This run uses the IHP SG13G2 PDK with a modified .lib file. The gates' delay, capacitance and power values were changed, so the results differ from those of the original IHP SG13G2. The other PDK files (.lef, .gds, wire RC) are unchanged.

===== src/rtl/elevator_pkg.sv =====
// Shared definitions for the elevator request scheduler and the car state
// controller: default floor count and the direction-mode encodings.
package elevator_pkg;

  localparam int FLOORS = 4;

  // Direction mode encodings, shared with the car state controller.
  typedef logic [1:0] ud_mode_t;
  localparam ud_mode_t UD_IDLE = 2'b00;
  localparam ud_mode_t UD_UP   = 2'b01;
  localparam ud_mode_t UD_DN   = 2'b10;

endpackage


===== src/rtl/elevator_req_sched_floor_mask_calc.sv =====
// Floor-relative masks: which floors lie strictly above / below the one-hot
// car position, whether the position is a valid one-hot value, and whether
// any bit of a request vector lies above / below the car.
module floor_mask_calc #(
  parameter int FLOORS = 4
) (
  input  logic [FLOORS-1:0] position,
  input  logic [FLOORS-1:0] req,
  output logic [FLOORS-1:0] above_mask,
  output logic [FLOORS-1:0] below_mask,
  output logic              onehot_ok,
  output logic              any_above,
  output logic              any_below
);
  import elevator_pkg::*;

  // A floor is above the car when some position bit sits below it, and vice versa.
  genvar gi;
  generate
    for (gi = 0; gi < FLOORS; gi++) begin : g_mask
      if (gi == 0) begin : g_bot
        assign above_mask[gi] = 1'b0;
      end else begin : g_abv
        assign above_mask[gi] = |position[gi-1:0];
      end
      if (gi == FLOORS-1) begin : g_top
        assign below_mask[gi] = 1'b0;
      end else begin : g_blw
        assign below_mask[gi] = |position[FLOORS-1:gi+1];
      end
    end
  endgenerate

  // Zero or multiple position bits make every floor-relative answer meaningless.
  assign onehot_ok = (position != '0) && ((position & (position - 1'b1)) == '0);
  assign any_above = onehot_ok & (|(req & above_mask));
  assign any_below = onehot_ok & (|(req & below_mask));

endmodule


===== src/rtl/elevator_req_sched.sv =====
// Elevator request scheduler: latches car and hall calls, clears the calls
// served at each door opening, runs the travel-direction FSM and produces the
// stop mask and up/down needs consumed by the car state controller.
module elevator_req_sched #(
  parameter int FLOORS = elevator_pkg::FLOORS
) (
  input  logic              clk,
  input  logic              rst,
  input  logic [FLOORS-1:0] car_btn,
  input  logic [FLOORS-1:0] hall_up,
  input  logic [FLOORS-1:0] hall_dn,
  input  logic [FLOORS-1:0] position,
  input  logic              opendoor,
  input  logic              mv2nxt,
  output logic [FLOORS-1:0] allReq_reg,
  output logic              up_need,
  output logic              down_need,
  output logic [1:0]        ud_mode,
  output logic [FLOORS-1:0] car_lamp,
  output logic [FLOORS-1:0] up_lamp,
  output logic [FLOORS-1:0] dn_lamp,
  output logic              pos_err
);
  import elevator_pkg::*;

  logic [FLOORS-1:0] car_req_reg, car_req_next;
  logic [FLOORS-1:0] up_req_reg,  up_req_next;
  logic [FLOORS-1:0] dn_req_reg,  dn_req_next;
  logic [1:0]        state_reg,   state_next;
  logic              pos_err_reg, pos_err_next;

  logic [FLOORS-1:0] any_req;
  logic [FLOORS-1:0] above_mask, below_mask;
  logic              onehot_ok, any_above, any_below;
  logic              ahead_none, up_incl, dn_incl;
  logic [FLOORS-1:0] clr_mask, hall_up_ok, hall_dn_ok, stop_mask;

  assign any_req = car_req_reg | up_req_reg | dn_req_reg;

  // No up call exists at the top floor, no down call at the bottom floor.
  assign hall_up_ok = {1'b0, hall_up[FLOORS-2:0]};
  assign hall_dn_ok = {hall_dn[FLOORS-1:1], 1'b0};

  floor_mask_calc #(
    .FLOORS(FLOORS)
  ) u_mask (
    .position  (position),
    .req       (any_req),
    .above_mask(above_mask),
    .below_mask(below_mask),
    .onehot_ok (onehot_ok),
    .any_above (any_above),
    .any_below (any_below)
  );

  // Stop mask and clear mask: which hall calls count for the current direction.
  always_comb begin
    ahead_none = ~|(any_req & ((state_reg == UD_DN) ? below_mask : above_mask));
    // With nothing left ahead the car will turn around here, so the opposite
    // hall call is served too.
    up_incl    = (state_reg != UD_DN) | ahead_none;
    dn_incl    = (state_reg != UD_UP) | ahead_none;
    stop_mask  = '0;
    if (onehot_ok) begin
      stop_mask = car_req_reg
                | (up_req_reg & {FLOORS{up_incl}})
                | (dn_req_reg & {FLOORS{dn_incl}});
    end
    clr_mask = (opendoor && onehot_ok) ? position : '0;
  end

  // Request registers: set by buttons, cleared at the open floor (clear wins).
  always_comb begin
    car_req_next = (car_req_reg | car_btn)    & ~clr_mask;
    up_req_next  = (up_req_reg  | hall_up_ok) & ~(clr_mask & {FLOORS{up_incl}});
    dn_req_next  = (dn_req_reg  | hall_dn_ok) & ~(clr_mask & {FLOORS{dn_incl}});
    pos_err_next = pos_err_reg | ~onehot_ok;
  end

  // Direction FSM with hysteresis: only re-evaluated while parked, doors shut.
  always_comb begin
    state_next = state_reg;
    if (!mv2nxt && !opendoor && onehot_ok) begin
      case (state_reg)
        UD_IDLE: begin
          if (any_above)      state_next = UD_UP;
          else if (any_below) state_next = UD_DN;
        end
        UD_UP: begin
          if (!any_above) state_next = any_below ? UD_DN : UD_IDLE;
        end
        UD_DN: begin
          if (!any_below) state_next = any_above ? UD_UP : UD_IDLE;
        end
        default: state_next = UD_IDLE;
      endcase
    end
  end

  // State registers with synchronous reset.
  always_ff @(posedge clk) begin
    if (rst) begin
      car_req_reg <= '0;
      up_req_reg  <= '0;
      dn_req_reg  <= '0;
      state_reg   <= UD_IDLE;
      pos_err_reg <= 1'b0;
    end else begin
      car_req_reg <= car_req_next;
      up_req_reg  <= up_req_next;
      dn_req_reg  <= dn_req_next;
      state_reg   <= state_next;
      pos_err_reg <= pos_err_next;
    end
  end

  assign allReq_reg = stop_mask;
  assign up_need    = any_above;
  assign down_need  = any_below;
  assign ud_mode    = state_reg;
  assign car_lamp   = car_req_reg;
  assign up_lamp    = up_req_reg;
  assign dn_lamp    = dn_req_reg;
  assign pos_err    = pos_err_reg;

endmodule


===== config.mk =====
export PLATFORM = ihp-sg13g2
export DESIGN_NAME = elevator_req_sched
export DESIGN_NICKNAME = d
export VERILOG_FILES = /design/src/rtl/elevator_pkg.sv /design/src/rtl/elevator_req_sched_floor_mask_calc.sv /design/src/rtl/elevator_req_sched.sv
export SDC_FILE = /design/constraint.sdc
export NUM_CORES = 1
export LEC_CHECK = 0
export BUFFER_PORTS_ARGS = -buffer_cell sg13g2_buf_2
export CAP_MARGIN = 0
export CORE_MARGIN = 25
export CORE_UTILIZATION = 30
export DETAILED_ROUTE_END_ITERATION = 10
export LIB_FILES = /design/modified/sg13g2_stdcell_typ_1p20V_25C.lib
export PLACE_DENSITY = 0.6
export SLEW_MARGIN = 20
export SYNTH_ARGS = -nofsm -noshare
export SYNTH_HDL_FRONTEND = slang
export SYNTH_SLANG_ARGS = --single-unit
export TNS_END_PERCENT = 50

===== constraint.sdc =====
create_clock -name clk -period 2.09 [get_ports clk]
set_input_delay 0.418 -clock clk [delete_from_list [all_inputs] [get_ports clk]]
set_output_delay 0.418 -clock clk [all_outputs]
set_load 0.05 [all_outputs]

===== ihp-sg13g2_excerpts/config.mk =====
# Excerpt of ihp-sg13g2/config.mk
# A value set with ?= is a default, which the design's own settings replace.
export DONT_USE_CELLS += \
sg13g2_lgcp_1 \
sg13g2_sighold \
sg13g2_slgcp_1 \
sg13g2_dfrbp_2
export IO_PLACER_V ?= Metal2
export IO_PLACER_H ?= Metal3
export MIN_ROUTING_LAYER    ?= Metal2
export MAX_ROUTING_LAYER    ?= Metal5

===== ihp-sg13g2_excerpts/tech.lef =====
# Excerpt of ihp-sg13g2/lef/sg13g2_tech.lef
LAYER Metal1
  TYPE ROUTING ;
  DIRECTION HORIZONTAL ;
  PITCH 0.42 ;
  WIDTH 0.16 ;
END Metal1
LAYER Metal2
  TYPE ROUTING ;
  DIRECTION VERTICAL ;
  PITCH 0.48 ;
  WIDTH 0.20 ;
END Metal2
LAYER Metal3
  TYPE ROUTING ;
  DIRECTION HORIZONTAL ;
  PITCH 0.42 ;
  WIDTH 0.20 ;
END Metal3
LAYER Metal4
  TYPE ROUTING ;
  DIRECTION VERTICAL ;
  PITCH 0.48 ;
  WIDTH 0.20 ;
END Metal4
LAYER Metal5
  TYPE ROUTING ;
  DIRECTION HORIZONTAL ;
  PITCH 0.42 ;
  WIDTH 0.20 ;
END Metal5
# Excerpt of ihp-sg13g2/lef/sg13g2_stdcell.lef
SITE CoreSite
  CLASS CORE ;
  SIZE 0.48 BY 3.78 ;
END CoreSite

===== ihp-sg13g2_excerpts/setRC.tcl =====
# Excerpt of ihp-sg13g2/setRC.tcl
# kohm/um and pF/um, for estimates until the routed wires are extracted.
set_layer_rc -layer Metal2 -resistance 2.53519E-03 -capacitance 1.69121E-04
set_layer_rc -layer Metal3 -resistance 1.54329E-03 -capacitance 1.82832E-04
set_layer_rc -layer Metal4 -resistance 6.31424E-04 -capacitance 1.66454E-04
set_layer_rc -layer Metal5 -resistance 6.84051E-04 -capacitance 8.57431E-05
set_wire_rc -signal -resistance 2.07259E-03 -capacitance 1.73072E-04
set_wire_rc -clock -resistance 2.48603E-03 -capacitance 1.44812E-04

===== ihp-sg13g2_excerpts/modified/cells.lib =====
/* modified .lib (not the original values) */
/* An excerpt, not the whole library; the values are the modified ones that the flow read. Cells:
   for some kinds of gate, the type with the most instances after synthesis of the first run. Some
   cells of the worst setup path after synthesis of the first run are included. Delay tables are
   given for some arcs of that path, cut to the rows and columns near its slews and loads. Of an
   arc's conditions, only those that set its delay on the path are kept. Further tables are
   examples, with their first few index points only. Other cells, attributes and tables are omitted.
   */
/* /design/modified/sg13g2_stdcell_typ_1p20V_25C.lib (modified) */
library (sg13g2_stdcell_typ_1p20V_25C) {
  delay_model : table_lookup;
  capacitive_load_unit (1,pf);
  leakage_power_unit : "1pW";
  time_unit : "1ns";
  voltage_unit : "1V";
  nom_voltage : 1.2;
  power_lut_template (POWER_7x7ds1) {
    variable_1 : input_transition_time;
    variable_2 : total_output_net_capacitance;
  }
  lu_table_template (TIMING_DELAY_7x7ds1) {
    variable_1 : input_net_transition;
    variable_2 : total_output_net_capacitance;
  }
  power_lut_template (passive_POWER_7x1ds1) {
    variable_1 : input_transition_time;
  }
  cell (sg13g2_a21oi_1) {
    area : 9.072;
    cell_leakage_power : 275.89;
    pin (Y) {
      direction : "output";
      function : "!((A1*A2)+B1)";
      timing () {
        related_pin : "A2";
        timing_sense : negative_unate;
        timing_type : combinational;
        cell_rise (TIMING_DELAY_7x7ds1) {
          index_1 ("0.0186, 0.0966, 0.174");
          index_2 ("0.001, 0.0234, 0.039");
          values ( \
            "0.0686819, 0.233064, 0.345997", \
            "0.103906, 0.274546, 0.387656", \
            "0.12517, 0.309345, 0.423544" \
          );
        }
      }
      internal_power () {
        related_pin : "B1";
        rise_power (POWER_7x7ds1) {
          index_1 ("0.0186, 0.0966, 0.174");
          index_2 ("0.001, 0.0234, 0.039");
          values ( \
            "0.00363789, 0.00436372, 0.00429676", \
            "0.00354146, 0.00396002, 0.00403793", \
            "0.00379127, 0.00383584, 0.00393236" \
          );
        }
      }
    }
    pin (A1) {
      direction : "input";
      capacitance : 0.0036167;
    }
    pin (A2) {
      direction : "input";
      capacitance : 0.00365939;
    }
    pin (B1) {
      direction : "input";
      capacitance : 0.00345395;
    }
  }
  cell (sg13g2_a221oi_1) {
    area : 14.5152;
    pin (Y) {
      direction : "output";
      function : "!((A1*A2)+(B1*B2)+C1)";
      timing () {
        related_pin : "A2";
        timing_sense : negative_unate;
        timing_type : combinational;
        when : "(A1 * !B1 * !B2 * !C1)";
        cell_fall (TIMING_DELAY_7x7ds1) {
          index_1 ("0.174, 0.3294, 0.6408");
          index_2 ("0.001, 0.0234, 0.039");
          values ( \
            "0.140092, 0.282594, 0.367227", \
            "0.184695, 0.352805, 0.445949", \
            "0.248421, 0.464824, 0.576033" \
          );
        }
      }
      timing () {
        related_pin : "C1";
        timing_sense : negative_unate;
        timing_type : combinational;
        when : "(A1 * !A2 * !B1 * !B2)";
        cell_fall (TIMING_DELAY_7x7ds1) {
          index_1 ("0.174, 0.3294, 0.6408");
          index_2 ("0.001, 0.0234");
          values ( \
            "0.0798132, 0.197843", \
            "0.102035, 0.264008", \
            "0.13077, 0.360436" \
          );
        }
      }
    }
    pin (A1) {
      direction : "input";
      capacitance : 0.00355986;
    }
    pin (A2) {
      direction : "input";
      capacitance : 0.00360296;
    }
    pin (B1) {
      direction : "input";
      capacitance : 0.00350944;
    }
    pin (B2) {
      direction : "input";
      capacitance : 0.00362471;
    }
    pin (C1) {
      direction : "input";
      capacitance : 0.00342708;
    }
  }
  cell (sg13g2_and3_1) {
    area : 12.7008;
    cell_leakage_power : 243.459;
    pin (X) {
      direction : "output";
      function : "(A*B*C)";
      timing () {
        related_pin : "A";
        timing_sense : positive_unate;
        timing_type : combinational;
        cell_rise (TIMING_DELAY_7x7ds1) {
          index_1 ("0.0186, 0.0966");
          index_2 ("0.001, 0.0234, 0.039");
          values ( \
            "0.105183, 0.193644, 0.245081", \
            "0.142389, 0.231447, 0.283221" \
          );
        }
      }
    }
    pin (A) {
      direction : "input";
      capacitance : 0.00248501;
    }
    pin (B) {
      direction : "input";
      capacitance : 0.00246412;
    }
    pin (C) {
      direction : "input";
      capacitance : 0.00247203;
    }
  }
  cell (sg13g2_buf_1) {
    area : 7.2576;
    cell_leakage_power : 231.666;
    pin (X) {
      direction : "output";
      function : "A";
      timing () {
        related_pin : "A";
        timing_sense : positive_unate;
        timing_type : combinational;
        cell_rise (TIMING_DELAY_7x7ds1) {
          index_1 ("0.0186, 0.0966, 0.174");
          index_2 ("0.001, 0.0234, 0.039");
          values ( \
            "0.0790244, 0.183351, 0.252637", \
            "0.131929, 0.237273, 0.306671", \
            "0.165023, 0.271539, 0.340805" \
          );
        }
      }
    }
    pin (A) {
      direction : "input";
      capacitance : 0.00325928;
    }
  }
  cell (sg13g2_dfrbpq_1) {
    area : 48.9888;
    cell_leakage_power : 1337.55;
    pin (Q) {
      direction : "output";
      function : "IQ";
      timing () {
        related_pin : "CLK";
        timing_sense : non_unate;
        timing_type : rising_edge;
        cell_rise (TIMING_DELAY_7x7ds1) {
          index_1 ("0.0186, 0.0966");
          index_2 ("0.039, 0.0648, 0.108");
          values ( \
            "0.399957, 0.50848, 0.688989", \
            "0.457732, 0.565715, 0.746343" \
          );
        }
      }
    }
    pin (CLK) {
      direction : "input";
      capacitance : 0.00310204;
      internal_power () {
        rise_power (passive_POWER_7x1ds1) {
          index_1 ("0.0186, 0.0966, 0.174");
          values ( \
            "0.0222041, 0.0214276, 0.0214807" \
          );
        }
      }
    }
    pin (D) {
      direction : "input";
      capacitance : 0.00158997;
    }
    pin (RESET_B) {
      direction : "input";
      capacitance : 0.00569706;
    }
    ff (IQ,IQN) {
      clear : "RESET_B'";
      clocked_on : "CLK";
      next_state : "D";
    }
  }
  cell (sg13g2_inv_1) {
    area : 5.4432;
    cell_leakage_power : 127.266;
    pin (Y) {
      direction : "output";
      function : "!(A)";
      timing () {
        related_pin : "A";
        timing_sense : negative_unate;
        timing_type : combinational;
        cell_rise (TIMING_DELAY_7x7ds1) {
          index_1 ("0.0186, 0.0966");
          index_2 ("0.001, 0.0234");
          values ( \
            "0.0242663, 0.100178", \
            "0.0470034, 0.150307" \
          );
        }
      }
    }
    pin (A) {
      direction : "input";
      capacitance : 0.00349829;
    }
  }
  cell (sg13g2_nand2_1) {
    area : 7.2576;
    cell_leakage_power : 117.806;
    pin (Y) {
      direction : "output";
      function : "!(A*B)";
    }
    pin (A) {
      direction : "input";
      capacitance : 0.00430004;
    }
    pin (B) {
      direction : "input";
      capacitance : 0.0044374;
    }
  }
  cell (sg13g2_nand2b_1) {
    area : 9.072;
    pin (Y) {
      direction : "output";
      function : "!(!A_N*B)";
      timing () {
        related_pin : "A_N";
        timing_sense : positive_unate;
        timing_type : combinational;
        cell_rise (TIMING_DELAY_7x7ds1) {
          index_1 ("0.3294, 0.6408");
          index_2 ("0.001, 0.0234");
          values ( \
            "0.261337, 0.393602", \
            "0.338225, 0.482392" \
          );
        }
      }
    }
    pin (A_N) {
      direction : "input";
      capacitance : 0.00334085;
    }
    pin (B) {
      direction : "input";
      capacitance : 0.0045078;
    }
  }
  cell (sg13g2_nor2_1) {
    area : 7.2576;
    cell_leakage_power : 165.018;
    pin (Y) {
      direction : "output";
      function : "!(A+B)";
      timing () {
        related_pin : "B";
        timing_sense : negative_unate;
        timing_type : combinational;
        cell_rise (TIMING_DELAY_7x7ds1) {
          index_1 ("0.174, 0.3294");
          index_2 ("0.0234, 0.039, 0.0648, 0.108");
          values ( \
            "0.260094, 0.360722, 0.524299, 0.797768", \
            "0.324353, 0.435384, 0.604164, 0.878287" \
          );
        }
      }
      internal_power () {
        related_pin : "B";
        rise_power (POWER_7x7ds1) {
          index_1 ("0.0186, 0.0966, 0.174");
          index_2 ("0.001, 0.0234");
          values ( \
            "0.00437994, 0.00519916", \
            "0.00421637, 0.00470251", \
            "0.00451852, 0.00465914" \
          );
        }
      }
    }
    pin (A) {
      direction : "input";
      capacitance : 0.0035576;
    }
    pin (B) {
      direction : "input";
      capacitance : 0.0034153;
    }
  }
  cell (sg13g2_o21ai_1) {
    area : 9.072;
    cell_leakage_power : 167.165;
    pin (Y) {
      direction : "output";
      function : "!((A1+A2)*B1)";
      timing () {
        related_pin : "A1";
        timing_sense : negative_unate;
        timing_type : combinational;
        cell_rise (TIMING_DELAY_7x7ds1) {
          index_1 ("0.0186, 0.0966");
          index_2 ("0.001, 0.0234");
          values ( \
            "0.0802098, 0.268352", \
            "0.114418, 0.307238" \
          );
        }
      }
    }
    pin (A1) {
      direction : "input";
      capacitance : 0.00498989;
    }
    pin (A2) {
      direction : "input";
      capacitance : 0.00494409;
    }
    pin (B1) {
      direction : "input";
      capacitance : 0.00475025;
    }
  }
  cell (sg13g2_or2_1) {
    area : 9.072;
    cell_leakage_power : 317.11;
    pin (X) {
      direction : "output";
      function : "(A+B)";
      timing () {
        related_pin : "A";
        timing_sense : positive_unate;
        timing_type : combinational;
        cell_rise (TIMING_DELAY_7x7ds1) {
          index_1 ("0.0186, 0.0966");
          index_2 ("0.001, 0.0234");
          values ( \
            "0.0862411, 0.187182", \
            "0.143102, 0.244843" \
          );
        }
      }
    }
    pin (A) {
      direction : "input";
      capacitance : 0.00303656;
    }
    pin (B) {
      direction : "input";
      capacitance : 0.00282546;
    }
  }
  cell (sg13g2_tiehi) {
    area : 7.2576;
    cell_leakage_power : 103.358;
    pin (L_HI) {
      direction : "output";
      function : "1";
    }
  }
  cell (sg13g2_xor2_1) {
    area : 14.5152;
    cell_leakage_power : 266.136;
    pin (X) {
      direction : "output";
      function : "(A^B)";
      timing () {
        related_pin : "A";
        timing_sense : non_unate;
        timing_type : combinational;
        cell_rise (TIMING_DELAY_7x7ds1) {
          index_1 ("0.0186, 0.0966");
          index_2 ("0.001, 0.0234, 0.039");
          values ( \
            "0.062837, 0.204014, 0.300705", \
            "0.0934534, 0.239431, 0.336437" \
          );
        }
      }
    }
    pin (A) {
      direction : "input";
      capacitance : 0.00683687;
    }
    pin (B) {
      direction : "input";
      capacitance : 0.00611138;
    }
  }
}

Results with the modified .lib:
-- The excerpt's cells in the synthesized netlist of the first run
- cells by type (cell type ; number ; total area (um2)):
    nor2_1 ; 19 ; 137.9
    dfrbpq_1 ; 15 ; 734.8
    a21oi_1 ; 12 ; 108.9
    o21ai_1 ; 11 ; 99.8
    a221oi_1 ; 7 ; 101.6
    inv_1 ; 6 ; 32.7
    and3_1 ; 5 ; 63.5
    nand2_1 ; 4 ; 29.0
    nand2b_1 ; 2 ; 18.1
    or2_1 ; 2 ; 18.1
    xor2_1 ; 1 ; 14.5
    buf_1 ; 1 ; 7.3
    tiehi ; 1 ; 7.3
    other types (8) ; 21 ; 225.0
    total ; 107 ; 1598.5

-- Slew, load and delay along the worst setup path after synthesis of the first run
OpenSTA, ideal clock, no wires.
- path kind: register to output
- clock arrival at the launching flip-flop: 0.0000 ns
- arc by arc (cell type ; arc ; edges ; input slew (ns) ; load capacitance (pF) ; arc delay (ns) ; output arrival (ns)):
    dfrbpq_1 ; CLK->Q ; rise->rise ; 0.0000 ; 0.0634 ; 0.4891 ; 0.4891
    nand2b_1 ; A_N->Y ; rise->rise ; 0.3981 ; 0.0101 ; 0.3329 ; 0.8220
    a221oi_1 ; C1->Y ; rise->fall ; 0.2104 ; 0.0069 ; 0.1189 ; 0.9410
    a21oi_1 ; A2->Y ; fall->rise ; 0.1360 ; 0.0228 ; 0.2878 ; 1.2288
    a221oi_1 ; A2->Y ; rise->fall ; 0.2712 ; 0.0033 ; 0.1845 ; 1.4132
    nor2_1 ; B->Y ; fall->rise ; 0.1761 ; 0.0500 ; 0.4315 ; 1.8447
- arrival: 1.8447 ns
- required time: 1.6720 ns
- slack: -0.1727 ns

Results with the modified .lib:
==> results of run 1 <==
-- logic make-up (layout without fill, tap and decap cells) --
family / Yosys count / after routing
buffers and inverters: 7 / 89
DFF: 15 / 15
xor gates and xnor gates: 1 / 1
AOI/OAI and AO/OA: 32 / 32
other: 1 / 15
and+or+nand+nor: 51 / 51
-- layout by cell type, fill, tap and decap left out, drive strengths merged, types with 4 or more instances in the layout --
master / count
buf: 83
nor2: 19
tiehi: 15
dfrbpq: 15
a21oi: 12
o21ai: 11
nor3: 8
a221oi: 7
inv: 6
and3: 5
nand2: 4
and2: 4
-- per-layer routing --
layer	global-route usage	wire, um
Metal4	0	119
Metal3	0.0668	2060
Metal2	0.113	2480
Metal5	0	0
-- power breakdown --
group,total [W],internal [W],switching [W]
clock network,0.000255,0.000171,0.0000831
logic,0.000207,0.0000989,0.000108
registers,0.000824,0.000815,0.00000866
-- through the flow --
| step | instances | instance area, um2 | hold WS, ps | utilization |
|---|---|---|---|---|
| floorplan | 121 | 1730 | 495 | - |
| global placement | 192 | 2320 | 431 | 0.470 |
| detailed placement | 192 | 2320 | 437 | 0.470 |
| CTS | 206 | 2500 | 304 | 0.508 |
| global route | 203 | 2490 | 308 | 0.506 |
| finish | 203 | 2490 | 321 | 0.506 |
-- final timing paths --
kind | depth (start not counted) | endpoint | slack (ps) | start
worst max-delay path | 7 | allReq_reg[2] | -310 | car_lamp[2]
worst min-delay path | 3 | car_lamp[3] | 320 | car_btn[3]
worst max register to register | 9 | ud_mode[0] | 90 | up_lamp[1]
worst min register to register | 2 | pos_err | 460 | pos_err
-- what timing repair did --
item                       in CTS  in global routing
setup buffers                   6                  1
resized for setup               9                  5
pin swaps                      10                  8
setup endpoints to repair       6                  8
-- worst register-to-register path: cells and delay by family, from the launching register on --
family	cells	stage delay, ps
buffers and inverters	4	640
AOI/OAI and AO/OA	3	440
and+or+nand+nor	2	430
DFF	1	300
-- cell type report --
type	count	area, um2	area share
timing repair buffer	75	662	0.265
multi-input combinational	84	847	0.340
tie	15	109	0.0436
sequential	15	749	0.300
inverter	6	32.7	0.0131
clock buffer	8	94.3	0.0378
==> impl_metrics.ini, run 1 <==
[sta]
drv_fanout = 0
setup_viol = 6
timing.final.max_slew_violations = 0
worst_slew_pin_slew_ps = 316
fmax_ghz = 0.416
hold_violations = 0
finalClockSkew_ps = 11.3
fin_crit_sh = 1.15
setup_ws_ps = -312
max-slew-margin-rel = 0.874
setup_tns_ps = -1130
fin_crit_ps = 2400
rsz0062_at_grt = true

[setup_path]
cp_max_fo = 5
startpoint_type = register
worstPathCellList = nor3_2, buf_2, a221oi_1, a21oi_2, a221oi_1, nor2_2, buf_8
crit_type = register to output port
crit_top_cell = a221oi_1
endpoint_kind = output port
critPathBufInv = 2
required_ps = 1670
cpPeakStageDelay_ps = 330
worst_path_dominant_cell_family = compound AO/OA/AOI/OAI gates
cp_data_arrival_time_ps = 1980
cpMaxStageDelayCell = dfrbpq_2

[synthesis]
synthMuxAreaShare = 0
netlist_instances = 107
synth_top_area_share = 0.460
syn_area_um2 = 1600
yosysUniqueCellTypes = 21
synthTopCellsByCount = nor2_1, dfrbpq_1, a21oi_1
synth_xor_area_frac = 0.00908
synth_area_leaders = dfrbpq_1, nor2_1, a21oi_1
yosysTopAreaCell = dfrbpq_1
synth.most_common_cell = nor2_1
yosys_most_used_dff = dfrbpq_1
synth_comb_area_leader = simple AND/OR/NAND/NOR gates
synth_seq_cells = 15
synth-seq-area-share = 0.460
synth_area_per_cell_um2 = 14.9
ys_warn_count = 1
synth_compound_area_frac = 0.210
yosys.area_share.simple = 0.292

[detailed_routing]
ant_nets = 0
via_per_inst = 5.05
wl_um = 4660
post_drt_wl_per_cell_um = 23.0
vias = 1025
drtPass1Iterations = 4
drcViolationCount = 0
drtIter0Drc = 58

[grt]
grt_pass1_wl_um = 7160
antenna_found_initial = 0
grt_pass1_vias = 1113
grt_max_degree = 8
overflow = 0
track_usage = 0.0435

[finish]
diodes = 0
layout-drive-gt1-share = 0.320
fillers = 315
fin_nets = 222
area_growth_syn_to_layout_pct = 56.1

[die]
die_x_um = 123
ios = 41
start_util = 0.324
fp.dieH_um = 123
rows = 18
core_area_um2 = 4930
die_area_um2 = 15100
tap_cells = 0

[pwr]
power.total_w = 0.00128
power_density_nw_per_um2 = 515
leakagePower_nw = 300
peakVddDrop_mv = 3.88

[worst_hold_path]
hp-class = primary input to register

[status]
status = finished, violations left
violations = setup timing

[cts]
path_clk_slew_ps = 70
cts_htree_levels = 2
cts_root_buffer = buf_4
cts_buffers = 5
cts_sinks = 15
cts.path.max_buffers = 2
cts_tree = done
cts_hold_buf = 0
clock_latency_ps = 340

[placed_design]
place_hpwl_um = 3880
portBuffers = 38
place_ws_ps = -132
gp_congestion = 0.524

[run]
cap_violations = 0
Note: power is estimated with default switching activity, not from simulation.
==> run 2: changes to the inputs <==
Settings changed: CELL_PAD_IN_SITES_DETAIL_PLACEMENT from default to 1, CELL_PAD_IN_SITES_GLOBAL_PLACEMENT from default to 1, PLACE_DENSITY 0.6 to 0.75.
Results with the modified .lib:
==> run 2 against run 1 <==
  * The run still ends with setup timing unresolved
  * Clock power about the same
  * Clock skew about the same
  * Setup slack worse by 47 ps
  * Die area unchanged
  * Sequential power about the same
  * First-iteration DRC count up 100%
  * Combinational power up 7%
  * Critical endpoint unchanged
  * Highest routed layer unchanged
==> impl_metrics.ini, run 2 (synthesis gave the netlist of run 1 again) <==
[status]
status = finished, violations left
violations = setup timing

[setup_path]
cpMaxStageDelayCell = dfrbpq_2
cp-endpoint = allReq_reg[2]
cp_max_fo = 5
worst-path-stages = 7
startpoint_type = register
critPathBufInv = 2
r2r-start = car_lamp[1]
r2r_end = ud_mode[0]
rr_worst_depth = 8
crit_top_cell = a221oi_1
worstPathCellList = nor3_2, buf_2, a221oi_1, a21oi_2, a221oi_1, nor2_2, buf_8
cpPeakStageDelay_ps = 320
endpoint_kind = output port
crit_type = register to output port
crit_path_start = dn_lamp[1]
r2r_setup_slack_ps = 160
required_ps = 1670
worst_path_dominant_cell_family = compound AO/OA/AOI/OAI gates
cp_data_arrival_time_ps = 2030

[detailed_routing]
wl_um = 5370
via_per_inst = 5.33
ant_nets = 0
drtPass1Iterations = 4
drcViolationCount = 0
vias = 1103
drtIter0Drc = 118
post_drt_wl_per_cell_um = 25.9

[die]
core_area_um2 = 4930
fp.dieH_um = 123
die_area_um2 = 15100
die_x_um = 123
start_util = 0.324
tap_cells = 0
ios = 41
rows = 18

[finish]
final_cell_mix = buf_1, buf_2, tiehi, nor2_1
layout-drive-gt1-share = 0.314
stdcell_area_um2 = 2550
area_growth_syn_to_layout_pct = 59.3
fin_nets = 226
fillers = 375
diodes = 0
layout_commonest_cell = buf_1

[sta]
rsz0062_at_grt = true
max-slew-margin-rel = 0.863
finalClockSkew_ps = 11.3
fin_crit_ps = 2450
timing.final.max_slew_violations = 0
drv_fanout = 0
fin_crit_sh = 1.17
fmax_ghz = 0.408
hold_violations = 0
worst_slew_pin_slew_ps = 344
setup_viol = 5
setup_ws_ps = -359

[grt]
grt_pass1_wl_um = 8200
track_usage = 0.0493
antenna_found_initial = 0
grt_max_degree = 7
grt_pass1_vias = 1176
overflow = 0

[cts]
cts_tree = done
cts_sinks = 15
cts.path.max_buffers = 2
cts_hold_buf = 0
cts_buffers = 5
path_clk_slew_ps = 70
cts_root_buffer = buf_4
clock_latency_ps = 340
cts_htree_levels = 2

[placed_design]
place_ws_ps = -305
gp_congestion = 0.528
portBuffers = 38
place_hpwl_um = 4460
dpl_cell_area_um2 = 2320

[run]
cap_violations = 0

[pwr]
leakagePower_nw = 265
peakVddDrop_mv = 3.68
power.total_w = 0.00130
power_density_nw_per_um2 = 511

[worst_hold_path]
hp-class = primary input to register
==> run 2: worst register-to-register path, stage delays in order (launching register included) <==
cell,delay (ps)
dfrbpq_2,300
nor3_2,130
buf_2,210
a221oi_1,180
buf_1,180
buf_1,110
a21o_1,190
or4_1,340
a21oi_1,90
==> run 2: final cells by class <==
cell class / count / area [um2] / area share
inverter: 6 / 32.7 / 0.0128
multi-input combinational: 84 / 855 / 0.336
timing repair buffer: 79 / 706 / 0.277
tie: 15 / 109 / 0.0428
clock buffer: 8 / 94.3 / 0.0371
sequential: 15 / 749 / 0.294
==> run 2: where the power goes <==
| group | switching, W | internal [W] |
|---|---|---|
| registers | 0.0000101 | 0.000815 |
| clock network | 0.0000837 | 0.000171 |
| logic | 0.000114 | 0.000107 |
| total | 0.000208 | 0.00109 |
==> run 2: timing repair <==
item | 4_1_cts | 5_1_grt
pin swaps | 8 | 9
setup buffers | 4 | 3
resized for setup | 11 | 7
cloned | 0 | 0
endpoints found under the hold margin | 0 | 0
setup endpoints to repair | 6 | 6
==> run 2: how the worst min path moves through the flow <==
stage | startpoint | endpoint | cells after the start
after floorplan | rst | ud_mode[0] | 1
after global placement | pos_err | pos_err | 2
after detailed placement | pos_err | pos_err | 2
final | hall_dn[3] | dn_lamp[3] | 3
after CTS | hall_dn[3] | dn_lamp[3] | 3
after global routing | hall_dn[3] | dn_lamp[3] | 3
==> run 2: through the flow <==
step                setup TNS (ps)  hold slack, ps  utilization  cells
floorplan                        0             495            -    121
global placement              -601             431        0.469    192
detailed placement           -1450             442        0.469    192
CTS                          -1640             294        0.505    204
global route                 -2290             279        0.516    207
finish                       -1360             315        0.516    207
==> run 2: routing by layer <==
layer	global-route usage	routed length, um	vias to the layer above
Metal3	0.0668	1930	37
Metal2	0.134	3130	488
Metal1	-	-	578
Metal4	0.00475	303	0
Metal5	0	0	-
